==> src/rtl/simmem_wbeat_tracker.sv <==
// simmem_wbeat_tracker: queues accepted write-address bursts and counts W
// beats against each burst's effective length, emitting one completion token
// {iid, err} per burst for the write-response bank.
module simmem_wbeat_tracker #(
  parameter int unsigned Depth       = 3,
  parameter int unsigned IidW        = 2,
  parameter int unsigned MaxLenField = 3,
  parameter int unsigned CntW        = 3,
  localparam int unsigned AxLenW     = 8,
  localparam int unsigned OccW       = $clog2(Depth + 1),
  localparam int unsigned PtrW       = (Depth > 1) ? $clog2(Depth) : 1
) (
  input  logic              clk_i,
  input  logic              rst_i,
  input  logic              waddr_valid_i,
  output logic              waddr_ready_o,
  input  logic [AxLenW-1:0] waddr_len_i,
  input  logic [IidW-1:0]   waddr_iid_i,
  input  logic              wdata_valid_i,
  output logic              wdata_ready_o,
  input  logic              wdata_last_i,
  output logic              done_valid_o,
  input  logic              done_ready_i,
  output logic [IidW-1:0]   done_iid_o,
  output logic              done_err_o,
  output logic [OccW-1:0]   occupancy_o
);

  localparam logic [OccW-1:0]   DepthOcc  = OccW'(Depth);
  localparam logic [PtrW-1:0]   LastPtr   = PtrW'(Depth - 1);
  localparam logic [AxLenW-1:0] MaxLenAx  = AxLenW'(MaxLenField);
  localparam logic [CntW-1:0]   MaxLenCnt = CntW'(MaxLenField);

  logic [CntW-1:0] r_qlen [Depth];
  logic            r_qerr [Depth];
  logic [IidW-1:0] r_qiid [Depth];

  logic [PtrW-1:0] r_wptr;
  logic [PtrW-1:0] r_rptr;
  logic [OccW-1:0] r_occ;
  logic [CntW-1:0] r_cnt;
  logic            r_done_valid;
  logic [IidW-1:0] r_done_iid;
  logic            r_done_err;

  logic            w_len_err;
  logic [CntW-1:0] w_len_clip;
  logic            w_push;
  logic            w_wacc;
  logic [CntW-1:0] w_eff;
  logic [CntW-1:0] w_cnt_inc;
  logic            w_hit;
  logic            w_final;
  logic            w_pop;
  logic            w_err;

  // Handshakes, length clipping and final-beat detection for the head burst
  always_comb begin
    w_len_err     = (waddr_len_i > MaxLenAx);
    w_len_clip    = w_len_err ? MaxLenCnt : CntW'(waddr_len_i);
    waddr_ready_o = !rst_i && (r_occ < DepthOcc);
    wdata_ready_o = !rst_i && (r_occ != '0) && (!r_done_valid || done_ready_i);
    w_push        = waddr_valid_i && waddr_ready_o;
    w_wacc        = wdata_valid_i && wdata_ready_o;
    w_eff         = r_qlen[r_rptr] + CntW'(1);
    w_cnt_inc     = r_cnt + CntW'(1);
    w_hit         = (w_cnt_inc == w_eff);
    w_final       = w_hit || wdata_last_i;
    w_pop         = w_wacc && w_final;
    w_err         = r_qerr[r_rptr] || (wdata_last_i != w_hit);
  end

  // Queue payload storage; contents are don't-care until pushed
  always_ff @(posedge clk_i) begin
    if (w_push) begin
      r_qlen[r_wptr] <= w_len_clip;
      r_qerr[r_wptr] <= w_len_err;
      r_qiid[r_wptr] <= waddr_iid_i;
    end
  end

  // Queue pointers (wrap at Depth-1, no power-of-2 assumption) and occupancy
  always_ff @(posedge clk_i) begin
    if (rst_i) begin
      r_wptr <= '0;
      r_rptr <= '0;
      r_occ  <= '0;
    end else begin
      if (w_push) r_wptr <= (r_wptr == LastPtr) ? '0 : r_wptr + PtrW'(1);
      if (w_pop)  r_rptr <= (r_rptr == LastPtr) ? '0 : r_rptr + PtrW'(1);
      case ({w_push, w_pop})
        2'b10:   r_occ <= r_occ + OccW'(1);
        2'b01:   r_occ <= r_occ - OccW'(1);
        default: r_occ <= r_occ;
      endcase
    end
  end

  // Beat counter for the burst at the head of the queue
  always_ff @(posedge clk_i) begin
    if (rst_i)       r_cnt <= '0;
    else if (w_wacc) r_cnt <= w_final ? '0 : w_cnt_inc;
  end

  // Completion token register; a reload in the take cycle gives bubble-free tokens
  always_ff @(posedge clk_i) begin
    if (rst_i) begin
      r_done_valid <= 1'b0;
      r_done_iid   <= '0;
      r_done_err   <= 1'b0;
    end else if (w_pop) begin
      r_done_valid <= 1'b1;
      r_done_iid   <= r_qiid[r_rptr];
      r_done_err   <= w_err;
    end else if (done_ready_i) begin
      r_done_valid <= 1'b0;
    end
  end

  assign done_valid_o = r_done_valid;
  assign done_iid_o   = r_done_iid;
  assign done_err_o   = r_done_err;
  assign occupancy_o  = r_occ;

`ifndef SYNTHESIS
  logic            r_chk_hold;
  logic [IidW-1:0] r_chk_iid;

  // Simulation checks: occupancy bound, no pop when empty, stalled token stable
  always_ff @(posedge clk_i) begin
    r_chk_hold <= !rst_i && r_done_valid && !done_ready_i;
    r_chk_iid  <= r_done_iid;
    assert (r_occ <= DepthOcc);
    assert (!(w_pop && (r_occ == '0)));
    if (r_chk_hold) assert (r_done_iid == r_chk_iid);
  end
`endif

endmodule
==> config.mk <==
export PLATFORM = asap7
export DESIGN_NAME = simmem_wbeat_tracker
export DESIGN_NICKNAME = d
export VERILOG_FILES = /design/src/rtl/simmem_wbeat_tracker.sv
export SDC_FILE = /design/constraint.sdc
export NUM_CORES = 1
export LEC_CHECK = 0
export BUFFER_PORTS_ARGS = -buffer_cell BUFx2_ASAP7_75t_R
export CAP_MARGIN = 25
export CORE_MARGIN = 1.2
export CORE_UTILIZATION = 40
export CORNER = BC
export CTS_CLUSTER_SIZE = 30
export DETAILED_ROUTE_END_ITERATION = 8
export GPL_ROUTABILITY_DRIVEN = 0
export GPL_TIMING_DRIVEN = 0
export SLEW_MARGIN = 15
export SYNTH_ARGS = -nofsm -noshare
export SYNTH_HDL_FRONTEND = slang
export SYNTH_SLANG_ARGS = --single-unit
==> constraint.sdc <==
# times in ps, capacitances in fF
create_clock -name clk_i -period 261 [get_ports clk_i]
set_clock_uncertainty 15 [all_clocks]
set_input_delay 13.05 -clock clk_i [delete_from_list [all_inputs] [get_ports clk_i]]
set_output_delay 13.05 -clock clk_i [all_outputs]
set_load 1 [all_outputs]
==> asap7_excerpts/config.mk <==
# Some lines of asap7/config.mk
# The design's config.mk overrides what is set with ?=.
export DONT_USE_CELLS          = *x1p*_ASAP7* *xp*_ASAP7*
export DONT_USE_CELLS          += SDF* ICG*
export IO_PLACER_H             ?= M4
export IO_PLACER_V             ?= M5
export PLACE_DENSITY ?= 0.60
export MIN_ROUTING_LAYER       ?= M2
export MIN_CLK_ROUTING_LAYER   ?= M4
export MAX_ROUTING_LAYER       ?= M7
==> asap7_excerpts/tech.lef <==
# Some lines of asap7/lef/asap7_tech_1x_201209.lef
LAYER M2
  TYPE ROUTING ;
  DIRECTION HORIZONTAL ;
  WIDTH 0.018 ;
  PITCH 0.045 0.036 ;
END M2
LAYER M3
  TYPE ROUTING ;
  DIRECTION VERTICAL ;
  PITCH 0.036 ;
  WIDTH 0.018 ;
END M3
LAYER M4
  TYPE ROUTING ;
  DIRECTION HORIZONTAL ;
  PITCH 0.048 ;
  WIDTH 0.024 ;
END M4
LAYER M5
  TYPE ROUTING ;
  DIRECTION VERTICAL ;
  PITCH 0.048 ;
  WIDTH 0.024 ;
END M5
LAYER M6
  TYPE ROUTING ;
  DIRECTION HORIZONTAL ;
  PITCH 0.064 ;
  WIDTH 0.032 ;
END M6
LAYER M7
  TYPE ROUTING ;
  DIRECTION VERTICAL ;
  PITCH 0.064 ;
  WIDTH 0.032 ;
  TYPE ROUTING ;
  DIRECTION VERTICAL ;
END M7
# Some lines of asap7/lef/asap7sc7p5t_28_R_1x_220121a.lef
SITE asap7sc7p5t
  CLASS CORE ;
  SIZE 0.054 BY 0.270 ;
END asap7sc7p5t
==> asap7_excerpts/setRC.tcl <==
# Some lines of asap7/setRC.tcl
# kohm/um and fF/um, for estimates until the routed wires are extracted.
set_layer_rc -layer M2 -resistance 4.62311E-02 -capacitance 1.84542E-01
set_layer_rc -layer M3 -resistance 3.63251E-02 -capacitance 1.53955E-01
set_layer_rc -layer M4 -resistance 2.03083E-02 -capacitance 1.89434E-01
set_layer_rc -layer M5 -resistance 1.93005E-02 -capacitance 1.71593E-01
set_layer_rc -layer M6 -resistance 1.18619E-02 -capacitance 1.76146E-01
set_layer_rc -layer M7 -resistance 1.25311E-02 -capacitance 1.47030E-01
set_wire_rc -signal -resistance 3.23151E-02 -capacitance 1.73323E-01
set_wire_rc -clock -resistance 5.13971E-02 -capacitance 1.44549E-01
==> asap7_excerpts/cells.lib <==
/* Parts of the Liberty data used for synthesis and timing (excerpt, values as in the source).
   Cells: for some kinds of gate, the type with the most instances after synthesis of run 1. It also
   covers part of the worst setup path after layout of run 1. Some of that path's arcs have their
   delay table, with only the index points near the path's slews and loads. Where several tables fit
   an arc's edges, the slowest sets its delay; tables that set no delay on this path are left out.
   Units and nominal conditions, the same in each file, are given once. Other cells, attributes and
   tables are omitted. */
/* asap7/lib/NLDM/asap7sc7p5t_INVBUF_RVT_FF_nldm_220122.lib.gz */
library (asap7sc7p5t_INVBUF_RVT_FF_nldm_211120) {
  delay_model : table_lookup;
  capacitive_load_unit (1,ff);
  leakage_power_unit : "1pW";
  time_unit : "1ps";
  voltage_unit : "1V";
  nom_temperature : 0;
  nom_voltage : 0.77;
  operating_conditions (PVT_0P77V_0C) {
    process : 1;
    temperature : 0;
    voltage : 0.77;
  }
  lu_table_template (delay_template_7x7_x1) {
    variable_1 : input_net_transition;
    variable_2 : total_output_net_capacitance;
  }
  cell (BUFx6f_ASAP7_75t_R) {
    area : 0.1458;
    pin (Y) {
      direction : output;
      function : "A";
      timing () {
        related_pin : "A";
        timing_sense : positive_unate;
        timing_type : combinational;
        cell_fall (delay_template_7x7_x1) {
          index_1 ("10, 20");
          index_2 ("5.76, 11.52, 23.04");
          values ( \
            "14.9841, 17.745, 22.5971", \
            "18.0847, 20.795, 25.6444" \
          );
        }
      }
    }
    pin (A) {
      direction : input;
      capacitance : 1.33316;
    }
  }
  cell (INVx1_ASAP7_75t_R) {
    area : 0.04374;
    leakage_power () {
      value : 32.6162;
    }
    pin (Y) {
      direction : output;
      function : "!A";
    }
    pin (A) {
      direction : input;
      capacitance : 0.683716;
    }
  }
}
/* asap7/lib/NLDM/asap7sc7p5t_OA_RVT_FF_nldm_211120.lib.gz */
library (asap7sc7p5t_OA_RVT_FF_nldm_211120) {
  lu_table_template (delay_template_7x7_x1) {
    variable_1 : input_net_transition;
    variable_2 : total_output_net_capacitance;
  }
  cell (OA211x2_ASAP7_75t_R) {
    area : 0.11664;
    pin (Y) {
      direction : output;
      function : "(A1 * B * C) + (A2 * B * C)";
      timing () {
        related_pin : "B";
        timing_sense : positive_unate;
        timing_type : combinational;
        when : "(A1 * A2 * C)";
        cell_fall (delay_template_7x7_x1) {
          index_1 ("5, 10, 20");
          index_2 ("1.44, 2.88, 5.76");
          values ( \
            "25.5709, 28.4498, 33.0229", \
            "27.1545, 30.0301, 34.6137", \
            "30.2822, 33.1619, 37.7473" \
          );
        }
      }
    }
    pin (A1) {
      direction : input;
      capacitance : 0.541166;
    }
    pin (A2) {
      direction : input;
      capacitance : 0.570419;
    }
    pin (B) {
      direction : input;
      capacitance : 0.437017;
    }
    pin (C) {
      direction : input;
      capacitance : 0.447261;
    }
  }
  cell (OA21x2_ASAP7_75t_R) {
    area : 0.10206;
    leakage_power () {
      value : 118.393;
    }
    pin (Y) {
      direction : output;
      function : "(A1 * B) + (A2 * B)";
    }
    pin (A1) {
      direction : input;
      capacitance : 0.618357;
    }
    pin (A2) {
      direction : input;
      capacitance : 0.64849;
    }
    pin (B) {
      direction : input;
      capacitance : 0.636321;
    }
  }
}
/* asap7/lib/NLDM/asap7sc7p5t_SIMPLE_RVT_FF_nldm_211120.lib.gz */
library (asap7sc7p5t_SIMPLE_RVT_FF_nldm_250407) {
  lu_table_template (delay_template_7x7) {
    variable_1 : input_net_transition;
    variable_2 : total_output_net_capacitance;
  }
  cell (NAND2x1_ASAP7_75t_R) {
    area : 0.08748;
    cell_leakage_power : 73.0228;
    leakage_power () {
      value : 73.0228;
    }
    pin (Y) {
      direction : output;
      function : "(!A) + (!B)";
    }
    pin (A) {
      direction : input;
      capacitance : 1.07898;
    }
    pin (B) {
      direction : input;
      capacitance : 1.08055;
    }
  }
  cell (NAND3x1_ASAP7_75t_R) {
    area : 0.16038;
    pin (Y) {
      direction : output;
      function : "(!A) + (!B) + (!C)";
      timing () {
        related_pin : "B";
        timing_sense : negative_unate;
        timing_type : combinational;
        cell_rise (delay_template_7x7) {
          index_1 ("10, 20");
          index_2 ("0.72, 1.44, 2.88");
          values ( \
            "10.8462, 12.8956, 16.8746", \
            "13.9325, 16.2046, 20.2144" \
          );
        }
      }
    }
    pin (A) {
      direction : input;
      capacitance : 1.42068;
    }
    pin (B) {
      direction : input;
      capacitance : 1.38196;
    }
    pin (C) {
      direction : input;
      capacitance : 1.33341;
    }
  }
  cell (OR5x1_ASAP7_75t_R) {
    area : 0.11664;
    pin (Y) {
      direction : output;
      function : "(A) + (B) + (C) + (D) + (E)";
      timing () {
        related_pin : "E";
        timing_sense : positive_unate;
        timing_type : combinational;
        cell_fall (delay_template_7x7) {
          index_1 ("10, 20");
          index_2 ("1.44, 2.88, 5.76");
          values ( \
            "35.5111, 40.6736, 49.1681", \
            "36.968, 42.1233, 50.6051" \
          );
        }
      }
    }
    pin (A) {
      direction : input;
      capacitance : 0.56734;
    }
    pin (B) {
      direction : input;
      capacitance : 0.522478;
    }
    pin (C) {
      direction : input;
      capacitance : 0.520474;
    }
    pin (D) {
      direction : input;
      capacitance : 0.52088;
    }
    pin (E) {
      direction : input;
      capacitance : 0.561649;
    }
  }
}
/* asap7/lib/NLDM/asap7sc7p5t_SEQ_RVT_FF_nldm_220123.lib */
library (asap7sc7p5t_SEQ_RVT_FF_nldm_220123) {
  lu_table_template (delay_template_7x7) {
    variable_1 : input_net_transition;
    variable_2 : total_output_net_capacitance;
  }
  cell (DFFHQNx1_ASAP7_75t_R) {
    area : 0.2916;
    leakage_power () {
      value : 150.698;
    }
    pin (QN) {
      direction : output;
      function : "IQN";
      timing () {
        related_pin : "CLK";
        timing_sense : non_unate;
        timing_type : rising_edge;
        cell_fall (delay_template_7x7) {
          index_1 ("20, 40");
          index_2 ("0.72, 1.44, 2.88");
          values ( \
            "36.461, 40.0331, 45.8049", \
            "40.3932, 43.9543, 49.7248" \
          );
        }
      }
    }
    pin (CLK) {
      direction : input;
      capacitance : 0.52201;
    }
    pin (D) {
      direction : input;
      capacitance : 0.62135;
    }
    ff (IQN,IQNN) {
      clocked_on : "CLK";
      next_state : "!D";
    }
  }
}
# Cells and area after synthesis of run 1, for the excerpt's cell types
[synth_cell_usage] cell_type="DFFHQNx1" n=30 total_area_um2=8.748
[synth_cell_usage] cell_type="INVx1" n=25 total_area_um2=1.094
[synth_cell_usage] cell_type="OA21x2" n=19 total_area_um2=1.939
[synth_cell_usage] cell_type="NAND2x1" n=19 total_area_um2=1.662
[synth_cell_usage] cell_type="OA211x2" n=13 total_area_um2=1.516
[synth_cell_usage] cell_type="OR5x1" n=3 total_area_um2=0.350
[synth_cell_usage] cell_type="BUFx6f" n=2 total_area_um2=0.292
[synth_cell_usage] cell_type="NAND3x1" n=1 total_area_um2=0.160
[synth_cell_usage] cell_type="types not in the excerpt (20)" n=58 total_area_um2=5.919
[synth_cell_usage] cell_type="all cells" n=170 total_area_um2=21.680

# Worst setup path after layout of run 1, arc by arc
# Loads are pin plus wire capacitance. Wire resistance can move a delay away from a plain table lookup.
[layout_launch] path_kind="register -> register" launch_clk_at_ps=35.9
[layout_path_arcs] cell_type="DFFHQNx1" pins="CLK->QN" edges="rise->fall" input_wire_delay_ps=0.0 input_transition_ps=20.5 fanout=1 output_load_fF=1.44 cell_delay_ps=40.1
[layout_path_arcs] cell_type="BUFx6f" pins="A->Y" edges="fall->fall" input_wire_delay_ps=0.1 input_transition_ps=17.3 fanout=8 output_load_fF=7.13 cell_delay_ps=17.4
[layout_path_arcs] cell_type="OR2x2" pins="A->Y" edges="fall->fall" input_wire_delay_ps=1.4 input_transition_ps=11.1 fanout=1 output_load_fF=0.47 cell_delay_ps=16.4
[layout_path_arcs] cell_type="OA211x2" pins="B->Y" edges="fall->fall" input_wire_delay_ps=0.0 input_transition_ps=5.9 fanout=1 output_load_fF=0.68 cell_delay_ps=24.3
[layout_path_arcs] cell_type="OA211x2" pins="A1->Y" edges="fall->fall" input_wire_delay_ps=0.1 input_transition_ps=9.4 fanout=1 output_load_fF=0.69 cell_delay_ps=21.8
[layout_path_arcs] cell_type="OA211x2" pins="A1->Y" edges="fall->fall" input_wire_delay_ps=0.1 input_transition_ps=9.4 fanout=3 output_load_fF=3.36 cell_delay_ps=26.6
[layout_path_arcs] cell_type="BUFx6f" pins="A->Y" edges="fall->fall" input_wire_delay_ps=0.4 input_transition_ps=16.4 fanout=10 output_load_fF=9.77 cell_delay_ps=18.5
[layout_path_arcs] cell_type="OR5x1" pins="E->Y" edges="fall->fall" input_wire_delay_ps=0.8 input_transition_ps=12.9 fanout=1 output_load_fF=1.52 cell_delay_ps=36.2
[layout_path_arcs] cell_type="NAND3x1" pins="B->Y" edges="fall->rise" input_wire_delay_ps=0.1 input_transition_ps=16.1 fanout=1 output_load_fF=0.64 cell_delay_ps=12.5
[layout_path_arcs] cell_type="BUFx2" pins="A->Y" edges="rise->rise" input_wire_delay_ps=0.0 input_transition_ps=14.6 fanout=1 output_load_fF=0.78 cell_delay_ps=14.6
[layout_capture] arrival_time_ps=267.4 t_required_ps=275.3 slack_ps=7.9

==> results.toml, run 1 <==
[clock_network]
htreeDepth = 2
cts_buffers = 5
worstSkewPairLatency_ps = 38
clkSinkCount = 30
clk_pin_slew_ps = 22
cts_resized = 0
clockRootBuffer = "BUFx2"
postCtsSetupBuffers = 0
clockBufferDepth = 2
cts_tree = "done"
holdBufCountCts = 20

[logic_synthesis]
yosys_register_bits = 30
synthTopCellsByArea = "DFFHQNx1, OA21x2, NAND2x1"
ys_types = 28
syn_nets = 186
synth_top_cell_by_area = "DFFHQNx1"
yosys_warnings = 1
syn_inst = 170
yosys.area.top_type_share_pct = 40.3
ys_seq_area_share_pct = 40.3
postSynthAreaPerCell_um2 = 0.128
syn-cell-area_um2 = 21.7

[sta]
min_period_ps = 253
fmax_mhz = 3950
fin_crit_sh_pct = 97.0
finalHoldViolCount = 0
tightest_slew_ps = 45.1
setup_tns_ps = 0
maxSlewHeadroom_pct = 85.9
setup_viol = 0
maxSlewViolCount = 0
holdWs_ps = 1.25
rsz0062_at_grt = "no"

[route]
drt-wirelength-per-cell_um = 1.50
drtPass1Iterations = 2
routed-via-count = 1629
route.detailed.drc = 0
vias_per_cell = 5.99
drt_first_iter_violations = 18
wl_um = 409
ant_nets = 0

[die]
fp.dieW_um = 9.76
dieHeight_um = 9.76
die_area_um2 = 95.3
coreArea_um2 = 51.2
start_util_pct = 42.4
io_pins = 24
num_rows = 26

[grt]
track_usage_pct = 5.41
grt_pass1_vias = 1587
grt_max_degree = 11
grt_pass1_wl_um = 685
grt-ovfl-total = 0

[place]
dp_hpwl_um = 294
portBuffers = 22

[run_status]
outcome = "finished, final reports clean"

[final_layout]
n_antenna_cell = 0
nets = 236
syn_to_final_growth_pct = 24.0
layout-drive-gt1-share_pct = 46.8

[setup_path]
critical_path.most_common_cell = "OA211x2"
cp_data_arrival_time_ps = 267
critPathSlowestCell = "DFFHQNx1"
required_ps = 275
crit_chain = "BUFx6f, OR2x2, OA211x2, OA211x2, OA211x2, BUFx6f, OR5x1, NAND3x1, BUFx2"
critPathKind = "flop to flop"
crit_family = "compound AO/OA/AOI/OAI gates"
path_max_fanout = 10
end_kind = "flop"
r2r_slack_ps = 8
cp_num_buf_inv = 3
cp-start-kind = "flop"
slowest_delay_ps = 40

[flow_run]
maxCapViolations = 0

[pwr]
power_density_mw_per_mm2 = 14000
report.power.total_uw = 376
leakage_uw = 0.0169
ir_drop_mv = 2.51

[hold_path]
min_path_type = "input pin to flop"
[metal layers]
layer / global-route usage (%) / wire [µm] / share of wire, %
M2: 11.8 / 176 / 43
M3: 10.8 / 197 / 48
M4: 2.05 / 26 / 6.4
M5: 1.57 / 9 / 2.2
M6: 0 / 0 / 0
M7: 0 / 0 / 0
[placed cells by master, fill, tap and decap left out, drive strengths merged]
master,netlist,final
AND2,2,2
AND3,4,4
AND4,3,3
AO21,4,4
AO22,2,2
AO221,1,1
AOI21,3,3
AOI211,2,2
AOI221,1,1
BUF,10,59
DFFHQN,30,30
INV,25,26
NAND2,19,19
NAND3,1,1
NOR2,8,8
NOR3,1,1
OA21,19,19
OA211,13,13
OAI21,2,2
OAI22,1,1
OR2,6,6
OR3,6,6
OR4,2,2
OR5,3,3
XNOR2,2,2
[worst paths after layout]
check | end | cells after the start | startpoint
setup / recovery | r_cnt[1]$_SDFFE_PP0P_ | 9 | flop
hold / removal | r_qerr[1]$_DFFE_PP_ | 3 | waddr_len_i[6]
setup reg to reg | r_cnt[1]$_SDFFE_PP0P_ | 9 | flop
hold reg to reg | done_iid_o[1]$_SDFFE_PP0P_ | 1 | done_iid_o[1]$_SDFFE_PP0P_
[registers in the layout, summed over array words and instances, names as in the netlist, named ones only]
signal and count:
r_wptr 2, r_rptr 2, r_cnt 3, done_err_o 1, occupancy_o 2, done_valid_o 1
r_qiid 6, done_iid_o 2, r_qlen 6, r_qerr 3
[power breakdown]
| part | switching [µW] | internal [µW] |
|---|---|---|
| clock network | 61.8 | 37.1 |
| registers | 9.37 | 193 |
| logic | 32.4 | 42.9 |
| total | 104 | 273 |
[cell type report]
type	instances	area (µm²)
clock inverters	1	0.0729
flip-flops and latches	30	8.75
inverters	25	1.09
multi-input cells	105	10.9
repair buffers	43	3.13
clock buffers	6	0.481
plain buffers	10	0.889
fillers	291	24.3
well taps	52	1.52
[metrics by stage]
stage / area, µm² / instances / util [%] / worst slack [ps]
after floorplan: 21.7 / 170 / - / 28.5
after global placement: 24.8 / 244 / 48.5 / 23.3
after detailed placement: 24.8 / 244 / 48.5 / 22.0
after CTS: 26.8 / 271 / 52.4 / 9.35
after global routing: 26.9 / 272 / 52.5 / 3.32
final: 26.9 / 272 / 52.5 / 7.93
[cell usage after synthesis, drive strengths merged]
cell type	n
AND3	4
AOI21	3
XNOR2	2
NOR2	8
OR4	2
OAI21	2
AOI221	1
AOI211	2
NAND2	19
NOR3	1
AND4	3
OR3	6
AO22	2
AO21	4
OA211	13
OA21	19
OR2	6
OAI22	1
BUF	10
NAND3	1
INV	25
DFFHQN	30
AND2	2
OR5	3
AO221	1
[cell families after synthesis]
logic type,count (synthesis),synth area share (%)
buffers and inverters,35,9.15
AOI/OAI and AO/OA,48,25.4
DFF,30,40.3
xor gates and xnor gates,2,1.48
and+or+nand+nor,55,23.7
[worst min-delay path, cell delays in order]
cell    delay, ps
BUFx2          10
OR3x1          25
OA21x2         19
(Power assumes the default switching activity.)
==> run 2, diff against run 1 <==
--- a/config.mk
+++ b/config.mk
@@ -5,6 +5,7 @@
 export SDC_FILE = /design/constraint.sdc
 export NUM_CORES = 1
 export LEC_CHECK = 0
+export ABC_AREA = 1
 export BUFFER_PORTS_ARGS = -buffer_cell BUFx2_ASAP7_75t_R
 export CAP_MARGIN = 25
 export CORE_MARGIN = 1.2
==> results.toml, run 2 <==
[route]
route.detailed.drc = 0
drt-wirelength-per-cell_um = 1.41
wl_um = 380
vias_per_cell = 5.56
wl_m3_um = 190
drtPass1Iterations = 2
wirelength_m2_um = 146
wl_m4_um = 16
drt_first_iter_violations = 6
routed-via-count = 1502
ant_nets = 0

[sta]
fin_crit_sh_pct = 91.5
rsz0062_at_grt = "no"
maxSlewViolCount = 0
fmax_mhz = 4190
setup_viol = 0
finalHoldViolCount = 0
setup_tns_ps = 0
min_period_ps = 239
maxSlewHeadroom_pct = 86.5
tightest_slew_ps = 43.1
setup_slack_ps = 22.2

[grt]
grt_max_degree = 11
grt_pass1_wl_um = 663
grt-ovfl-total = 0
m3_usage_pct = 10.6
track_usage_pct = 5.18
use_m4_pct = 2.00
grt-busiest-layer = "M3"
m2_usage_pct = 9.90
grt_pass1_vias = 1578

[pwr]
ir_drop_mv = 3.34
power_density_mw_per_mm2 = 17600
leakage_uw = 0.0172

[hold_path]
min_path_type = "input pin to flop"

[logic_synthesis]
synthTopCellsByArea = "DFFHQNx1, NOR2x1, AO21x1"
synth-simple-area-share_pct = 24.7
synth_comb_area_leader = "simple AND/OR/NAND/NOR gates"
synth_xor_area_share_pct = 6.79
synth_top_cell_by_area = "DFFHQNx1"
ys_types = 29
synth_compound_area_share_pct = 21.8
postSynthAreaPerCell_um2 = 0.130
async_flop_share_pct = 0
synth_fa_ha_area_share_pct = 0
syn-cell-area_um2 = 21.9
synth_ff_type = "DFFHQNx1"
syn_inst = 169
ys_seq_area_share_pct = 39.9
syn_nets = 185
yosysMostFrequentCell = "DFFHQNx1"
yosys_warnings = 1
yosys_register_bits = 30
yosys.area.top_type_share_pct = 39.9
synthTopCellsByCount = "DFFHQNx1, INVx1, NOR2x1"

[clock_network]
htreeDepth = 2
postCtsSetupBuffers = 0
cts_buffers = 5
cts_resized = 0
clk_pin_slew_ps = 24
clockBufferDepth = 2
holdBufCountCts = 18
cts_tree = "done"
clkSinkCount = 30
worstSkewPairLatency_ps = 37
clockRootBuffer = "BUFx2"

[setup_path]
cp_num_buf_inv = 2
critPathSlowestCell = "DFFHQNx1"
end_kind = "flop"
required_ps = 278
slowest_delay_ps = 54
cp-start-kind = "flop"
critPathKind = "flop to flop"
crit_chain = "INVx2, NAND2x1, OAI21x1, XOR2x2, NAND2x1, OAI21x1, NAND2x1, AO21x1, AOI21x1, BUFx2"
crit_family = "compound AO/OA/AOI/OAI gates"
cp_data_arrival_time_ps = 256
critical_path.most_common_cell = "NAND2x1"
path_max_fanout = 7

[place]
portBuffers = 23
dp_hpwl_um = 300
place_ws_ps = 26.2

[final_layout]
layout_common_cells = "BUFx2, DFFHQNx1, INVx1"
nets = 233
n_antenna_cell = 0
layout-drive-gt1-share_pct = 41.3
syn_to_final_growth_pct = 25.8
layout_commonest_cell = "BUFx2"
top_regs = "r_qiid x6, r_qlen x6"

[die]
start_util_pct = 42.5
fp.dieW_um = 9.80
io_pins = 24
num_rows = 26
dieHeight_um = 9.80
die_area_um2 = 96.0
coreArea_um2 = 51.6

[flow_run]
maxCapViolations = 0

[run_status]
outcome = "finished, final reports clean"
==> run 2: cells by family after synthesis <==
family,after synthesis
AND/OR/NAND/NOR,57
AO/OA/AOI/OAI,44
flip-flops,30
buffers and inverters,29
XOR/XNOR,9
==> run 2: layout make-up <==
cell class	count	area (µm²)
inverters	25	1.18
plain buffers	4	0.292
fillers	291	24.0
well taps	52	1.52
repair buffers	41	2.99
clock buffers	8	1.15
flip-flops and latches	30	8.75
multi-input cells	110	11.7
==> run 2: path summary, 6_finish.rpt <==
path / from / endpoint / slack (ps) / cells after the start
worst max register to register: flop / done_iid_o[1]$_SDFFE_PP0P_ / 22 / 10
worst min register to register: r_qlen[1][1]$_DFFE_PP_ / r_qlen[1][1]$_DFFE_PP_ / 33 / 2
worst min-delay path: waddr_len_i[0] / r_qlen[1][0]$_DFFE_PP_ / 4 / 5
worst max-delay path: flop / done_iid_o[1]$_SDFFE_PP0P_ / 22 / 10
==> run 2: power breakdown <==
| group | internal (µW) | total (µW) | switching [µW] | leakage (µW) |
|---|---|---|---|---|
| registers | 202 | 217 | 14.8 | 0.00453 |
| logic | 50.6 | 91.1 | 40.4 | 0.0117 |
| clock network | 111 | 177 | 65.2 | 0.000989 |
==> run 2: worst reg2reg max path, delay by kind of cell (launching register included) <==
family	cells	stage delay [ps]
buffers and inverters	2	28
AO/OA/AOI/OAI	4	67
AND/OR/NAND/NOR	3	41
flip-flops	1	54
XOR/XNOR	1	30
==> run 2: per-stage QoR <==
stage | power [µW] | cell area (µm²) | util (%) | instances | hold WS [ps]
floorplan | 290 | 21.9 | - | 169 | 1.63
global placement | 305 | 25.1 | 48.7 | 244 | 16.0
detailed placement | 306 | 25.1 | 48.7 | 244 | 16.1
CTS | 486 | 27.6 | 53.5 | 270 | 2.83
global route | 496 | 27.6 | 53.5 | 270 | 2.73
finish | 484 | 27.6 | 53.5 | 270 | 3.76
==> run 2: layer usage <==
layer / vias up / share of wire, %
M3: 37 / 50
M2: 807 / 38
M6: 0 / 0
M4: 25 / 4.2
M1: 633 / -
M5: 0 / 6.8
M7: - / 0
==> run 3, diff against run 2 <==
==> constraint.sdc (replaced) <==
# times in ps, capacitances in fF
create_clock -name clk_i -period 261 [get_ports clk_i]
set_clock_uncertainty 15 [all_clocks]
set_input_delay 26.1 -clock clk_i [delete_from_list [all_inputs] [get_ports clk_i]]
set_output_delay 26.1 -clock clk_i [all_outputs]
set_load 1 [all_outputs]
==> results.toml, run 3 (synthesis gave the netlist of run 2 again) <==
[final_layout]
layout_commonest_cell = "BUFx2"
layout-drive-gt1-share_pct = 38.5
syn_to_final_growth_pct = 22.5
top_regs = "r_qiid x6, r_qlen x6"
n_antenna_cell = 0
layout_common_cells = "BUFx2, DFFHQNx1, INVx1"
instances_no_fill = 260
nets = 223
final_area_um2 = 26.8

[sta]
tightest_slew_ps = 43.1
rsz0062_at_grt = "no"
fmax_mhz = 4280
setup_viol = 0
min_period_ps = 234
maxSlewViolCount = 0
setup_tns_ps = 0
fin_crit_sh_pct = 89.6
maxSlewHeadroom_pct = 86.5
finalHoldViolCount = 0

[route]
routed-via-count = 1447
route.detailed.drc = 0
ant_nets = 0
drtPass1Iterations = 4
wl_um = 368
drt-wirelength-per-cell_um = 1.42
drt_first_iter_violations = 6
vias_per_cell = 5.57

[setup_path]
crit_family = "compound AO/OA/AOI/OAI gates"
reg2reg_depth = 9
critPathSlowestCell = "DFFHQNx1"
r2r-end = "r_rptr[1]$_SDFFE_PP0P_"
critPathKind = "flop to flop"
path_depth = 9
endpoint = "r_rptr[1]$_SDFFE_PP0P_"
cp-start-kind = "flop"
required_ps = 276
path_max_fanout = 4
cp_data_arrival_time_ps = 248
slowest_delay_ps = 54
end_kind = "flop"
r2r_slack_ps = 27
cp_num_buf_inv = 1
crit_chain = "INVx2, NAND2x1, OAI21x1, XOR2x1, NOR2x1, AOI21x1, NOR2x1, OA21x2, OA21x2"

[die]
die_area_um2 = 96.0
start_util_pct = 42.5
io_pins = 24
dieHeight_um = 9.80
num_rows = 26
coreArea_um2 = 51.6
fp.dieW_um = 9.80

[grt]
grt_max_degree = 11
track_usage_pct = 5.05
grt-ovfl-total = 0
grt_pass1_vias = 1535
grt_pass1_wl_um = 647

[pwr]
power_density_mw_per_mm2 = 17800
switching_share_pct = 24.8
p_sw_uw = 119
report.power.total_uw = 478
p_int_uw = 359
p_seq_share_pct = 45.4
clock_power_share_pct = 37.0
ir_drop_mv = 3.33
leakage_uw = 0.0167
combPwrFrac_pct = 17.7

[place]
portBuffers = 23
dp_hpwl_um = 300
place_inst = 244
dpl_cell_area_um2 = 25.1

[clock_network]
clk_pin_slew_ps = 24
htreeDepth = 2
worstSkewPairLatency_ps = 37
cts_tree = "done"
clockRootBuffer = "BUFx2"
cts_buffers = 5
cts_resized = 0
clockBufferDepth = 2
holdBufCountCts = 8
postCtsSetupBuffers = 0
clkSinkCount = 30

[flow_run]
maxCapViolations = 0

[run_status]
outcome = "finished, final reports clean"

[hold_path]
min_path_type = "input pin to flop"
run 3: cell count changes in the layout (fill, tap and decap cells not counted), sizes merged:
cell / delta
BUF: -10
run 3: layout make-up:
cell class              count  area, µm²
plain buffers               4      0.292
repair buffers             31       2.26
fillers                   293       24.7
clock buffers               8       1.15
inverters                  25       1.18
flip-flops and latches     30       8.75
multi-input cells         110       11.7
well taps                  52       1.52
run 3: metal layers:
metal | up-vias | wire length [µm] | global-route usage [%]
M1 | 613 | - | -
M5 | 0 | 27 | 2.76
M7 | - | 0 | 0
M6 | 0 | 0 | 0
M4 | 25 | 17 | 1.96
M2 | 766 | 143 | 9.78
M3 | 43 | 179 | 10.1
run 3: worst min path at each step:
stage                    from                    endpoint  slack [ps]  cells past startpoint
3_5_place_dp   waddr_iid_i[1]      r_qiid[1][1]$_DFFE_PP_          29                      2
6_report       waddr_len_i[0]      r_qlen[1][0]$_DFFE_PP_           4                      4
5_1_grt        waddr_len_i[0]      r_qlen[1][0]$_DFFE_PP_           4                      4
2_1_floorplan  waddr_iid_i[0]      r_qiid[2][0]$_DFFE_PP_          15                      1
3_3_place_gp   waddr_iid_i[0]      r_qiid[2][0]$_DFFE_PP_          29                      2
4_1_cts                 rst_i  done_iid_o[1]$_SDFFE_PP0P_           4                      4
run 3: stage by stage:
step	hold slack [ps]	utilization (%)	setup slack, ps
after floorplan	14.7	-	39.7
after global placement	29.1	48.7	28.4
after detailed placement	29.2	48.7	26.2
after CTS	4.29	52.0	28.0
after global routing	4.12	52.0	18.5
final	4.33	52.0	27.1
run 3: power groups by stage:
stage	clock, µW	combinational [µW]	sequential [µW]
3_3_place_gp	0	81.2	224
3_5_place_dp	0	82.1	224
5_1_grt	182	88.9	218
6_report	177	84.3	217
2_1_floorplan	0	67.9	222
4_1_cts	178	85.1	217
run 3: worst reg2reg max path: cells and delay by family, from the launching register on:
family	cells	stage delay [ps]
DFF	1	54
buffers and inverters	1	14
xor gates and xnor gates	1	23
and+or+nand+nor	3	46
AOI/OAI and AO/OA	4	74
